**src/rtl/demux_dispatch_pkg.sv**
```systemverilog
// Shared types and constants for the four-lane dispatch controller.
package demux_dispatch_pkg;

    localparam int NUM_LANES = 4;
    localparam int LANE_W    = 2;

    localparam logic MODE_RR       = 1'b0;
    localparam logic MODE_EXPLICIT = 1'b1;

    typedef enum logic {
        IDLE = 1'b0,
        HOLD = 1'b1
    } dispatch_state_e;

    function automatic logic [NUM_LANES-1:0] lane_onehot(input logic [LANE_W-1:0] lane);
        return NUM_LANES'(1) << lane;
    endfunction

endpackage

```
**src/rtl/dispatch_sat_cnt.sv**
```systemverilog
// Saturating transfer counter with a synchronous clear that beats increment.
module dispatch_sat_cnt #(
    parameter int CNT_W = 8
) (
    input  logic             clk_i,
    input  logic             rst_ni,
    input  logic             inc_i,
    input  logic             clr_i,
    output logic [CNT_W-1:0] cnt_o
);

    logic [CNT_W-1:0] r_cnt;

    always_ff @(posedge clk_i or negedge rst_ni) begin
        if (!rst_ni) begin
            r_cnt <= '0;
        end else if (clr_i) begin
            r_cnt <= '0;
        end else if (inc_i && (r_cnt != {CNT_W{1'b1}})) begin
            r_cnt <= r_cnt + CNT_W'(1);
        end
    end

    assign cnt_o = r_cnt;

endmodule

```
**src/rtl/demux_dispatch_ctrl.sv**
```systemverilog
// Single-entry dispatcher: captures one word and steers it to one of four
// lanes (round-robin or explicit); valid/ready on both sides, per-lane counters.
module demux_dispatch_ctrl
    import demux_dispatch_pkg::*;
#(
    parameter int N     = 3,
    parameter int CNT_W = 8
) (
    input  logic                              clk_i,
    input  logic                              rst_ni,
    input  logic                              in_valid_i,
    output logic                              in_ready_o,
    input  logic [N:0]                        in_data_i,
    input  logic [LANE_W-1:0]                 in_dest_i,
    input  logic                              mode_i,
    output logic [NUM_LANES-1:0]              out_valid_o,
    input  logic [NUM_LANES-1:0]              out_ready_i,
    output logic [NUM_LANES-1:0][N:0]         out_data_o,
    output logic [LANE_W-1:0]                 sel_o,
    output logic                              busy_o,
    input  logic                              clr_cnt_i,
    output logic [NUM_LANES-1:0][CNT_W-1:0]   lane_cnt_o
);

    // Handshake rule (both sides): a word moves on a rising edge where valid
    // and ready are both high. Once out_valid_o rises it stays high with
    // stable data until the selected lane's ready completes the transfer.

    dispatch_state_e     r_state;
    dispatch_state_e     w_state_nxt;
    logic [N:0]          r_data;
    logic [LANE_W-1:0]   r_sel;
    logic [LANE_W-1:0]   r_rr_ptr;
    logic                w_drain;
    logic                w_capture;
    logic                w_ready_raw;

    assign w_drain = (r_state == HOLD) && out_ready_i[r_sel];

    // Readiness in HOLD follows the selected lane so a drain and a new
    // capture can share one edge; reset gates it off asynchronously.
    assign w_ready_raw = (r_state == IDLE) ? 1'b1 : out_ready_i[r_sel];
    assign in_ready_o  = rst_ni && w_ready_raw;
    assign w_capture   = in_valid_i && in_ready_o;

    always_comb begin
        w_state_nxt = r_state;
        case (r_state)
            IDLE: if (w_capture) w_state_nxt = HOLD;
            HOLD: if (w_drain && !w_capture) w_state_nxt = IDLE;
            default: w_state_nxt = IDLE;
        endcase
    end

    always_ff @(posedge clk_i or negedge rst_ni) begin
        if (!rst_ni) begin
            r_state  <= IDLE;
            r_data   <= '0;
            r_sel    <= '0;
            r_rr_ptr <= '0;
        end else begin
            r_state <= w_state_nxt;
            if (w_capture) begin
                r_data <= in_data_i;
                r_sel  <= (mode_i == MODE_EXPLICIT) ? in_dest_i : r_rr_ptr;
                if (mode_i == MODE_RR) begin
                    r_rr_ptr <= r_rr_ptr + LANE_W'(1);
                end
            end
        end
    end

    always_comb begin
        out_valid_o = '0;
        out_data_o  = '0;
        if (r_state == HOLD) begin
            out_valid_o       = lane_onehot(r_sel);
            out_data_o[r_sel] = r_data;
        end
    end

    assign busy_o = (r_state == HOLD);
    assign sel_o  = r_sel;

    for (genvar g = 0; g < NUM_LANES; g++) begin : g_lane_cnt
        dispatch_sat_cnt #(
            .CNT_W(CNT_W)
        ) u_cnt (
            .clk_i  (clk_i),
            .rst_ni (rst_ni),
            .inc_i  (w_drain && (r_sel == LANE_W'(g))),
            .clr_i  (clr_cnt_i),
            .cnt_o  (lane_cnt_o[g])
        );
    end

endmodule

```
**config.mk**
```make
export PLATFORM = ihp-sg13g2
export DESIGN_NAME = demux_dispatch_ctrl
export DESIGN_NICKNAME = d
export VERILOG_FILES = /design/src/rtl/demux_dispatch_pkg.sv /design/src/rtl/dispatch_sat_cnt.sv /design/src/rtl/demux_dispatch_ctrl.sv
export SDC_FILE = /design/constraint.sdc
export NUM_CORES = 1
export LEC_CHECK = 0
export BUFFER_PORTS_ARGS = -buffer_cell sg13g2_buf_2
export CAP_MARGIN = 20
export CORE_UTILIZATION = 40
export DETAILED_ROUTE_END_ITERATION = 8
export MAX_ROUTING_LAYER = Metal4
export PLACE_DENSITY = 0.76
export SYNTH_ARGS = -nofsm -noshare
export SYNTH_HDL_FRONTEND = slang
export SYNTH_HIERARCHICAL = 1
export SYNTH_SLANG_ARGS = --single-unit
export TNS_END_PERCENT = 5
```
**constraint.sdc**
```tcl
create_clock -name clk_i -period 3.5 [get_ports clk_i]
set_clock_uncertainty 0.2 [all_clocks]
set_input_delay 0.525 -clock clk_i [delete_from_list [all_inputs] [get_ports clk_i]]
set_output_delay 0.525 -clock clk_i [all_outputs]
set_load 0.02 [all_outputs]
```
### Word level (Yosys, flattened, before mapping)

Cells that the tools add are included.

* register bits after elaboration: 41
* word-level logic and storage cells: 65
* output and inout port bits: 56
* input bits: 15

* equal/unequal tests: 7
* shift operators: 1
* mux-type cells: 19
* reductions and logical operators: 20
* $add $sub $neg: 5
* magnitude comparators: 2
* bitwise operators: 3

Operators by type and width (count)
* 2-to-1 mux 8 bit: 8
* adder 8 x 1 -> 8 bit (second input constant): 4
* inequality test 8 bit (second input constant): 4
* bitwise AND 16 bit: 1
* 2-to-1 mux 16 bit: 1
* logical AND 1 bit: 13
* demux 4 bit (select 2 bit): 1
* 2-to-1 mux 4 bit: 2
* nonzero test 2 bit: 4
* == test 2 bit (second input constant): 2
* 2-to-1 mux 1 bit: 4
* left shift 1 x 2 -> 4 bit (first input constant): 1
* less-than comparator 2 x 3 -> 1 bit (second input constant): 1
* adder 2 x 1 -> 2 bit (second input constant): 1
* binary-select mux 1 bit (select 2 bit): 1
* == test 2 x 1 -> 1 bit (second input constant): 1
* >= comparator 2 x 1 -> 1 bit (second input constant): 1
* logical NOT 2 bit: 1
* 2-to-1 mux 2 bit: 1
* inverter 1 bit: 2
* one-hot mux 1 bit (2 select lines): 1
* AND reduction 2 bit: 1
* logical NOT 1 bit: 1

### Logic depth before layout (Yosys ltp)

Gate-level depths: netlist of run 1.

* word-level depth: 9
* mapped depth: 7
* mapped depth without buffers: 7

### Modules after synthesis

The synthesis of run 1 kept the hierarchy.

By module, submodules not included
* dispatch_sat_cnt: cells each 43, area an instance 720.3 sq um, times used 4
* demux_dispatch_ctrl: cells each 59, area an instance 981.6 sq um, times used 1

### Least setup slack after synthesis of run 1

OpenSTA, ideal clock, no wires.

* path kind: register -> register
* from: reg r_sel[0] (netlist: sel_o[0])
* to: reg g_lane_cnt[0].u_cnt.r_cnt[5]
* stages on the path, launching flop included: 8
* setup time: 0.117 ns
* buffers on the path: 0
* slack: 1.861 ns
* arrival: 1.322 ns
* period minus slack after synthesis: 1.639 ns
* cell sequence: dfrbpq_1 nand2b_1 nor2_1 and2_1 nand4_1 nor2_1 mux2_1 and2_1

* cells in the longest elaborated chain, start to end: 6

RTL lines
* start, declared: line demux_dispatch_ctrl.sv:32 `logic [LANE_W-1:0] r_sel;`
* start signal, assigned: line demux_dispatch_ctrl.sv:65 `r_sel <= (mode_i == MODE_EXPLICIT) ? in_dest_i : r_rr_ptr;`
* binary-select mux 1 bit (select 2 bit): line demux_dispatch_ctrl.sv:38 `assign w_drain = (r_state == HOLD) && out_ready_i[r_sel];`
* 2-to-1 mux 1 bit (implied by the code): line demux_dispatch_ctrl.sv:38
* logical AND 1 bit: line demux_dispatch_ctrl.sv:38
* logical AND 1 bit *: line demux_dispatch_ctrl.sv:91 `.inc_i (w_drain && (r_sel == LANE_W'(g))),`
* logical AND 1 bit *: line dispatch_sat_cnt.sv:19 `end else if (inc_i && (r_cnt != {CNT_W{1'b1}})) begin`
* nonzero test 2 bit (no line) *
* end signal, assigned: line dispatch_sat_cnt.sv:20 `r_cnt <= r_cnt + CNT_W'(1);`
* end, declared: line dispatch_sat_cnt.sv:12 `logic [CNT_W-1:0] r_cnt;`

Mark *: on every way between the ends. The rest lies on a longest branch, timed or not. The select of a mux whose other input is x is not followed.
A chain may end at the register's enable or synchronous reset.

### Worst setup path in the final report of run 1

* from: in rst_ni
* to: out in_ready_o

* cells in the longest elaborated chain, start to end: 1

RTL lines
* start, declared: line demux_dispatch_ctrl.sv:10 `input logic rst_ni,`
* logical AND 1 bit: line demux_dispatch_ctrl.sv:43 `assign in_ready_o = rst_ni && w_ready_raw;`
* end, declared: line demux_dispatch_ctrl.sv:12 `output logic in_ready_o,`

No other way between the ends.

==> results of run 1 <==
report_power, final:
part	switching, uW	internal, uW
Clock	113	100
Sequential	36.1	703
Combinational	120	96.3
worst min-delay path by stage:
stage | from | end | slack (ps)
4_1_cts | r_rr_ptr[0] | r_rr_ptr[0] | 80
5_1_grt | r_rr_ptr[1] | r_rr_ptr[1] | 110
6_report | r_rr_ptr[0] | r_rr_ptr[0] | 80
2_1_floorplan | r_rr_ptr[1] | r_rr_ptr[1] | 60
3_3_place_gp | r_rr_ptr[1] | r_rr_ptr[1] | 70
3_5_place_dp | r_rr_ptr[0] | r_rr_ptr[0] | 70
through the flow:
step / hold slack [ps] / utilization / std cells / setup WS (ps) / cell area, sq um
global route: 109 / 0.514 / 329 / 1570 / 4750
CTS: 82.6 / 0.514 / 329 / 1630 / 4750
detailed placement: 69.5 / 0.495 / 313 / 1630 / 4580
global placement: 74.0 / 0.495 / 313 / 1640 / 4580
finish: 80.3 / 0.514 / 329 / 1620 / 4750
floorplan: 55.6 / - / 231 / 1860 / 3860
registers in the layout, summed over array words and instances (netlist names):
register and flops:
g_lane_cnt.u_cnt/cnt_o 32, r_rr_ptr 2, busy_o 1, r_data 4, sel_o 2
worst max-delay path: stages:
cell and delay, ps:
buf_2 100, buf_1 160, buf_1 160, and2_1 110
buf_2 100
metal layers:
metal   wire length [microns]  part of all wire  GRT usage
Metal5                      0                 0          -
Metal4                     71            0.0091          0
Metal3                   3430              0.44      0.101
Metal2                   4300              0.55      0.163
kinds of logic (layout without fill, tap and decap cells):
family / after synthesis / count (layout) / synth area share
AOI/OAI and AO/OA: 24 / 24 / 0.0620
xor gates and xnor gates: 6 / 6 / 0.0225
buffers and inverters: 9 / 107 / 0.0127
DFF: 41 / 41 / 0.520
muxes: 17 / 17 / 0.0803
and+or+nand+nor: 134 / 134 / 0.302
area by class of cell:
type | instances | area (sq um) | share of cell area
inverter | 9 | 49.0 | 0.0103
timing repair buffer | 82 | 722 | 0.152
sequential | 41 | 2010 | 0.423
clock buffer | 9 | 131 | 0.0275
clock inverter | 7 | 38.1 | 0.00802
multi-input combinational | 181 | 1810 | 0.380
cells in the mapped netlist, types with 6 or more instances:
library cell	instances	share of area
dfrbpq_1	41	0.52
nor2_1	37	0.070
and2_1	29	0.068
nand2_1	21	0.039
a21oi_1	16	0.038
mux2_1	16	0.075
nor3_1	12	0.028
inv_1	9	0.013
nand3_1	8	0.019
nor4_1	6	0.017
==> flow_metrics.env, run 1 <==
export IMPL_gr_usage_all_layers=0.0892
export IMPL_total_power_uw=1170
export IMPL_grt_pass1_wl_mm=12.6
export IMPL_core_sq_um=9250
export IMPL_worstSetupEndpointType="output pin"
export IMPL_drive_gt1_frac=0.277
export IMPL_cts_buffers=9
export IMPL_synth_distinct_cells=22
export IMPL_drv_fanout=0
export IMPL_dr_pass1_iters=4
export IMPL_final_common_cell="buf_2"
export IMPL_hold_viol_final=0
export IMPL_cp_data_arrival_time_ps=1150
export IMPL_worstReg2RegStart="sel_o[0]"
export IMPL_tightestPinTransition_ps=271
export IMPL_cts_tree="built"
export IMPL_yosysSeqAreaShare=0.520
export IMPL_antenna_found_initial=0
export IMPL_cap_violations=0
export IMPL_htreeDepth=3
export IMPL_synth_main_ff_cell="dfrbpq_1"
export IMPL_clockRootBuffer="buf_4"
export IMPL_period_share=0.537
export IMPL_portBuffers=70
export IMPL_r2r_cells=7
export IMPL_worstSetupStartpointType="input pin"
export IMPL_postCtsSetupRepairBufs=0
export IMPL_die_height_microns=133
export IMPL_gp_congestion=0.677
export IMPL_path_clk_slew_ps=40
export IMPL_grt_start_max_net_pins=9
export IMPL_yosys_warnings=7
export IMPL_wl_mm=7.81
export IMPL_p_leak_uw=0.300
export IMPL_synth_seq_cells=41
export IMPL_die_x_microns=133
export IMPL_syn_area_sq_um=3860
export IMPL_syn_nets=246
export IMPL_final_cell_mix="buf_2 (70), dfrbpq_1 (41), nor2_1 (37)"
export IMPL_rsz0062_at_grt="no"
export IMPL_cts_path_max_buffers=2
export IMPL_ctsResizeCount=0
export IMPL_num_vias=1862
export IMPL_r2r_end="g_lane_cnt[3].u_cnt/cnt_o[4]"
export IMPL_diodes=0
export IMPL_rows=25
export IMPL_irDropWorstVdd_mv=4.14
export IMPL_initial_utilization=0.417
export IMPL_drv_slew=0
export IMPL_top_level_ports=71
export IMPL_min_period_ps=1880
export IMPL_fillers=552
export IMPL_drcViolationCount=0
export IMPL_nNetsFinal=339
export IMPL_clock_sinks=41
export IMPL_rrSetupSlack_ps=1820
export IMPL_worst_hold_path_num_cells=1
export IMPL_crit_fanout=6
export IMPL_path_class="input pin to output pin"
export IMPL_postCtsHoldBufs=0
export IMPL_first_global_vias=1930
export IMPL_netlist_instances=231
export IMPL_clock_latency_ps=230
export IMPL_syn_avg_cell_area_sq_um=16.7
export IMPL_die_area_sq_um=17800
export IMPL_grt_overflow_total=0
export IMPL_critPathRequiredTime_ps=2770
export IMPL_wl_per_cell_microns=23.7
export IMPL_setup_tns_ps=0
export IMPL_outcome="finished, final reports clean"
export IMPL_cp_startpoint="rst_ni"
export IMPL_setup_viol=0
export IMPL_hold_class="flop to flop"
export IMPL_tapCellCount=0
export IMPL_postRouteAntennaNets=0
export IMPL_viasPerCell=5.66
export IMPL_areaGrowthSynthToFinish_pct=23.1
export IMPL_cellPowerDensity_nw_per_um2=246
export IMPL_fmax_mhz=532
export IMPL_crit_end="in_ready_o"
export IMPL_drt_initial_drc_count=86
export IMPL_dpl_hpwl_mm=6.19
export IMPL_slew_headroom=0.892
Note: power is estimated with default switching activity, not from simulation.
==> run 2, diff against run 1 <==
ABC_AREA = 1   (was default)
PLACE_DENSITY = 0.77   (was 0.76)
clock period = 1.65 ns   (was 3.5 ns; I/O delays follow)
==> flow_metrics.env, run 2 <==
export IMPL_outcome="finished, final reports clean"
export IMPL_drv_fanout=0
export IMPL_drive_gt1_frac=0.242
export IMPL_fmax_mhz=653
export IMPL_top_level_ports=71
export IMPL_path_depth=5
export IMPL_hold_class="input pin to flop"
export IMPL_viasPerCell=5.51
export IMPL_drv_slew=0
export IMPL_synth_comb_area_leader="simple AND/OR/NAND/NOR gates"
export IMPL_r2r_cells=8
export IMPL_rows=27
export IMPL_nNetsFinal=444
export IMPL_tightestPinTransition_ps=242
export IMPL_final_cell_mix="nand2_1 (73), buf_2 (70), inv_1 (57)"
export IMPL_tapCellCount=0
export IMPL_cp_data_arrival_time_ps=1080
export IMPL_drt_initial_drc_count=169
export IMPL_syn_nets=341
export IMPL_postRouteAntennaNets=0
export IMPL_path_class="flop to output pin"
export IMPL_grt_start_max_net_pins=9
export IMPL_worstSetupStartpointType="flop"
export IMPL_initial_utilization=0.411
export IMPL_setup_viol=0
export IMPL_synth_simple_area_share=0.386
export IMPL_synth_main_ff_cell="dfrbpq_1"
export IMPL_portBuffers=70
export IMPL_hold_viol_final=0
export IMPL_grt_overflow_total=0
export IMPL_fin_util=0.505
export IMPL_netlist_instances=326
export IMPL_synth_cells_most_frequent="nand2_1 (73), inv_1 (51), dfrbpq_1 (41), nand3_1 (41), nor2_1 (33)"
export IMPL_crit_end="out_data_o[15]"
export IMPL_min_period_ps=1530
export IMPL_slew_headroom=0.904
export IMPL_yosysSeqAreaShare=0.462
export IMPL_irDropWorstVdd_mv=6.63
export IMPL_die_height_microns=139
export IMPL_cp_top_family="buffers and inverters"
export IMPL_crit_path_top_delay_cell="dfrbpq_1"
export IMPL_syn_avg_cell_area_sq_um=13.3
export IMPL_synth_seq_cells=41
export IMPL_dpl_hpwl_mm=7.42
export IMPL_final_common_cell="nand2_1"
export IMPL_synth_distinct_cells=16
export IMPL_dr_pass1_iters=4
export IMPL_cpPeakStageDelay_ps=220
export IMPL_cp_startpoint="busy_o"
export IMPL_yosysTopAreaCell="dfrbpq_1"
export IMPL_clockRootBuffer="buf_4"
export IMPL_synthMuxAreaShare=0
export IMPL_synth_area_leaders="dfrbpq_1 (46%), nand2_1 (12%), nand3_1 (8.5%)"
export IMPL_num_vias=2390
export IMPL_synth_top_area_share=0.462
export IMPL_period_share=0.928
export IMPL_crit_fanout=5
export IMPL_rrSetupSlack_ps=140
export IMPL_die_area_sq_um=19400
export IMPL_gp_congestion=0.764
export IMPL_r2r_end="g_lane_cnt[2].u_cnt/cnt_o[5]"
export IMPL_cts_buffers=9
export IMPL_rsz0062_at_grt="no"
export IMPL_cellPowerDensity_nw_per_um2=518
export IMPL_die_x_microns=139
export IMPL_critPathRequiredTime_ps=1200
export IMPL_gr_usage_all_layers=0.0954
export IMPL_clock_sinks=41
export IMPL_grt_pass1_wl_mm=14.9
export IMPL_cap_violations=0
export IMPL_worstSetupEndpointType="output pin"
export IMPL_setup_tns_ps=0
export IMPL_core_sq_um=10600
export IMPL_antenna_found_initial=0
export IMPL_areaGrowthSynthToFinish_pct=22.7
export IMPL_path_clk_slew_ps=50
export IMPL_wl_mm=9.28
export IMPL_syn_area_sq_um=4350
export IMPL_largest_reg_flops=32
export IMPL_diodes=0
export IMPL_total_power_uw=2770
export IMPL_crit_buf_inv=3
export IMPL_crit_chain="inv_1 -> nor3_1 -> inv_2 -> nor2_1 -> buf_2"
export IMPL_cts_tree="built"
export IMPL_first_global_vias=2348
export IMPL_worstReg2RegStart="busy_o"
export IMPL_synth_compound_area_frac=0.0563
export IMPL_p_leak_uw=0.345
export IMPL_wl_per_cell_microns=21.4
export IMPL_clock_latency_ps=230
export IMPL_yosys_warnings=7
export IMPL_synth_xor_area_share=0.0133
export IMPL_drcViolationCount=0
export IMPL_htreeDepth=3
export IMPL_yosysMostFrequentCell="nand2_1"
export IMPL_cts_path_max_buffers=2
run 2: worst min path at each step:
stage / slack, ps / to / startpoint / cells after the start
after floorplan: 70 / r_rr_ptr[0] / r_rr_ptr[0] / 2
after global placement: 80 / r_rr_ptr[1] / r_rr_ptr[1] / 2
after detailed placement: 90 / r_rr_ptr[0] / r_rr_ptr[0] / 2
after CTS: 30 / sel_o[1] / in_dest_i[1] / 3
after global routing: 40 / busy_o / in_valid_i / 3
final: 40 / sel_o[1] / in_dest_i[1] / 3
run 2: stage by stage:
step	hold WS, ps	instance area (sq um)	instances	setup WS, ps
floorplan	71.4	4350	326	103
detailed placement	88.4	5090	414	151
global placement	81.2	5090	414	207
global route	35.4	5340	434	9.63
finish	44.5	5340	434	119
CTS	31.3	5330	434	37.6
run 2: area by class of cell:
class	instances	area, sq um
clock buffers	9	131
clock inverters	7	38.1
fillers	644	5240
inverters	53	301
multi-input cells	227	1990
flip-flops and latches	41	2010
repair buffers	97	867
run 2: cells by family (layout without fill, tap and decap cells):
logic type | Yosys count | after routing
xor gates and xnor gates | 4 | 4
buffers and inverters | 58 | 166
and+or+nand+nor | 196 | 196
AOI/OAI and AO/OA | 27 | 27
DFF | 41 | 41
run 2: timing repair:
action | 4_1_cts | 5_1_grt
hold buffers | 4 | 0
setup endpoints to repair | 0 | 16
resized for setup | 0 | 4
hold endpoints to repair | 4 | 0
setup buffers | 0 | 0
run 2: per-layer routing:
metal | up-vias | wire length [microns] | track usage
Metal1 | 1297 | - | -
Metal2 | 1050 | 5110 | 0.180
Metal3 | 43 | 4000 | 0.104
Metal4 | 0 | 167 | 0
Metal5 | - | 0 | -
run 2: worst reg2reg max path: cells and delay by family, from the launching register on:
kind / cells / stage delay, ps
buffers and inverters: 2 / 240
flip-flops: 1 / 220
AND/OR/NAND/NOR: 6 / 740
run 2: where the power goes:
group	switching, uW	internal, uW	total [uW]
Sequential	89.0	1540	1620
Combinational	449	226	675
Clock	253	213	467
Total	791	1970	2770
==> run 3, diff against run 2 <==
PLACE_DENSITY = 0.74   (was 0.77)
SKIP_LAST_GASP = 1   (was default)
clock period = 1.5 ns   (was 1.65 ns; I/O delays follow)
==> flow_metrics.env, run 3 (same netlist as run 2, synthesis figures left out) <==
export IMPL_fmax_mhz=682
export IMPL_final_cell_mix="nand2_1 (73), buf_2 (70), inv_1 (58)"
export IMPL_num_vias=2429
export IMPL_worstSetupStartpointType="flop"
export IMPL_period_share=0.977
export IMPL_htreeDepth=3
export IMPL_cts_tree="built"
export IMPL_final_common_cell="nand2_1"
export IMPL_clkPwrFrac=0.165
export IMPL_die_area_sq_um=19400
export IMPL_top_level_ports=71
export IMPL_power_frac_seq=0.587
export IMPL_largest_reg_flops=32
export IMPL_clock_sinks=41
export IMPL_cp_startpoint="busy_o"
export IMPL_tightestPinTransition_ps=246
export IMPL_crit_fanout=4
export IMPL_areaGrowthSynthToFinish_pct=24.4
export IMPL_hold_class="input pin to flop"
export IMPL_cellPowerDensity_nw_per_um2=562
export IMPL_p_int_uw=2180
export IMPL_cp_data_arrival_time_ps=1040
export IMPL_metal4WireLength_microns=91
export IMPL_p_switching_uw=860
export IMPL_gp_congestion=0.728
export IMPL_setup_viol=0
export IMPL_multi_input_area_sq_um=2000
export IMPL_drv_slew=0
export IMPL_critPathRequiredTime_ps=1070
export IMPL_path_clk_slew_ps=50
export IMPL_dpl_cell_area_sq_um=5140
export IMPL_fin_area_sq_um=5410
export IMPL_initial_utilization=0.411
export IMPL_irDropWorstVdd_mv=4.58
export IMPL_p_sw_frac=0.283
export IMPL_die_height_microns=139
export IMPL_gr_usage_all_layers=0.0946
export IMPL_p_leak_uw=0.342
export IMPL_worstReg2RegStart="g_lane_cnt[2].u_cnt/cnt_o[0]"
export IMPL_fillers=652
export IMPL_wl_per_cell_microns=21.1
export IMPL_slew_headroom=0.902
export IMPL_nNetsFinal=452
export IMPL_viasPerCell=5.50
export IMPL_setup_tns_ps=0
export IMPL_r2r_cells=7
export IMPL_drv_fanout=0
export IMPL_first_global_vias=2463
export IMPL_drive_gt1_frac=0.240
export IMPL_holdWs_ps=24.6
export IMPL_dpl_hpwl_mm=7.30
export IMPL_clockRootBuffer="buf_4"
export IMPL_drt_initial_drc_count=117
export IMPL_pwr_share_comb=0.248
export IMPL_core_sq_um=10600
export IMPL_crit_path_top_delay_cell="dfrbpq_1"
export IMPL_grt_overflow_total=0
export IMPL_dr_pass1_iters=5
export IMPL_outcome="finished, final reports clean"
export IMPL_crit_top_cell="inv_1"
export IMPL_worstSetupEndpointType="output pin"
export IMPL_grt_pass1_wl_mm=15.0
export IMPL_crit_end="out_data_o[10]"
export IMPL_crit_chain="inv_1 -> nor3_2 -> inv_1 -> buf_1 -> nor2_1 -> buf_2"
export IMPL_grt_start_max_net_pins=9
export IMPL_cap_violations=0
export IMPL_rsz0062_at_grt="yes"
export IMPL_wl_metal3_mm=4.22
export IMPL_die_x_microns=139
export IMPL_cts_buffers=9
export IMPL_path_class="flop to output pin"
export IMPL_cts_path_max_buffers=2
export IMPL_diodes=0
export IMPL_postRouteAntennaNets=0
export IMPL_hp_start="in_dest_i[1]"
export IMPL_routedLengthmetal2_mm=5.00
export IMPL_tapCellCount=0
export IMPL_cpPeakStageDelay_ps=210
export IMPL_portBuffers=70
export IMPL_wl_mm=9.31
export IMPL_regArea_sq_um=2010
export IMPL_rrSetupSlack_ps=110
export IMPL_drcViolationCount=0
export IMPL_min_period_ps=1470
export IMPL_r2r_end="g_lane_cnt[2].u_cnt/cnt_o[4]"
export IMPL_antenna_found_initial=0
export IMPL_rows=27
export IMPL_clock_latency_ps=230
export IMPL_hold_viol_final=0
==> run 3: cell count changes in the layout (fill, tap and decap cells not counted) <==
cell / before / now
nor3_1: 14 / 12
nor3_2: 7 / 9
inv_2: 1 / 0
buf_1: 23 / 31
inv_1: 57 / 58
==> run 3: worst min-delay path by stage <==
stage,cells past startpoint,slack (ps),to
final,3,20,sel_o[1]
after floorplan,2,70,r_rr_ptr[0]
after global routing,3,20,busy_o
after CTS,3,10,sel_o[1]
after detailed placement,2,90,r_rr_ptr[0]
after global placement,2,80,r_rr_ptr[0]
==> run 3: worst max-delay path: cells and delay by family, from the launching register on <==
kind,cells,cell delay [ps]
simple gates,2,190
buf+inv,4,410
flops,1,210
==> run 3: repair_timing <==
item	4_1_cts	5_1_grt
resized for setup	3	2
endpoints found under the hold margin	4	0
setup endpoints to repair	12	31
hold buffers	4	0
cloned	0	0
pin swaps	0	1
setup buffers	0	1
==> run 3: through the flow <==
step,util,instances,total power (uW),worst slack (ps)
after floorplan,-,326,2240,-46.8
after global placement,0.486,421,2510,108
after detailed placement,0.486,421,2530,72.9
after CTS,0.509,441,3050,12.8
after global routing,0.511,442,3210,-70.8
final,0.511,442,3040,34.4
==> run 3: layout make-up <==
| cell class | count | area share |
|---|---|---|
| sequential | 41 | 0.372 |
| multi-input combinational | 227 | 0.371 |
| timing repair buffer | 105 | 0.171 |
| inverter | 53 | 0.0553 |
| clock buffer | 9 | 0.0241 |
| clock inverter | 7 | 0.00704 |
==> run 3: metal layers <==
layer	vias up	GRT usage	share of wire
Metal4	0	0	0.0098
Metal1	1318	-	-
Metal3	24	0.110	0.45
Metal5	-	-	0
Metal2	1087	0.169	0.54
==> run 3: power groups by stage <==
stage / Sequential [uW] / Combinational [uW] / Clock [uW]
final: 1790 / 754 / 501
after global routing: 1800 / 842 / 568
after CTS: 1780 / 751 / 516
after detailed placement: 1800 / 737 / 0
after global placement: 1790 / 720 / 0
after floorplan: 1830 / 411 / 0
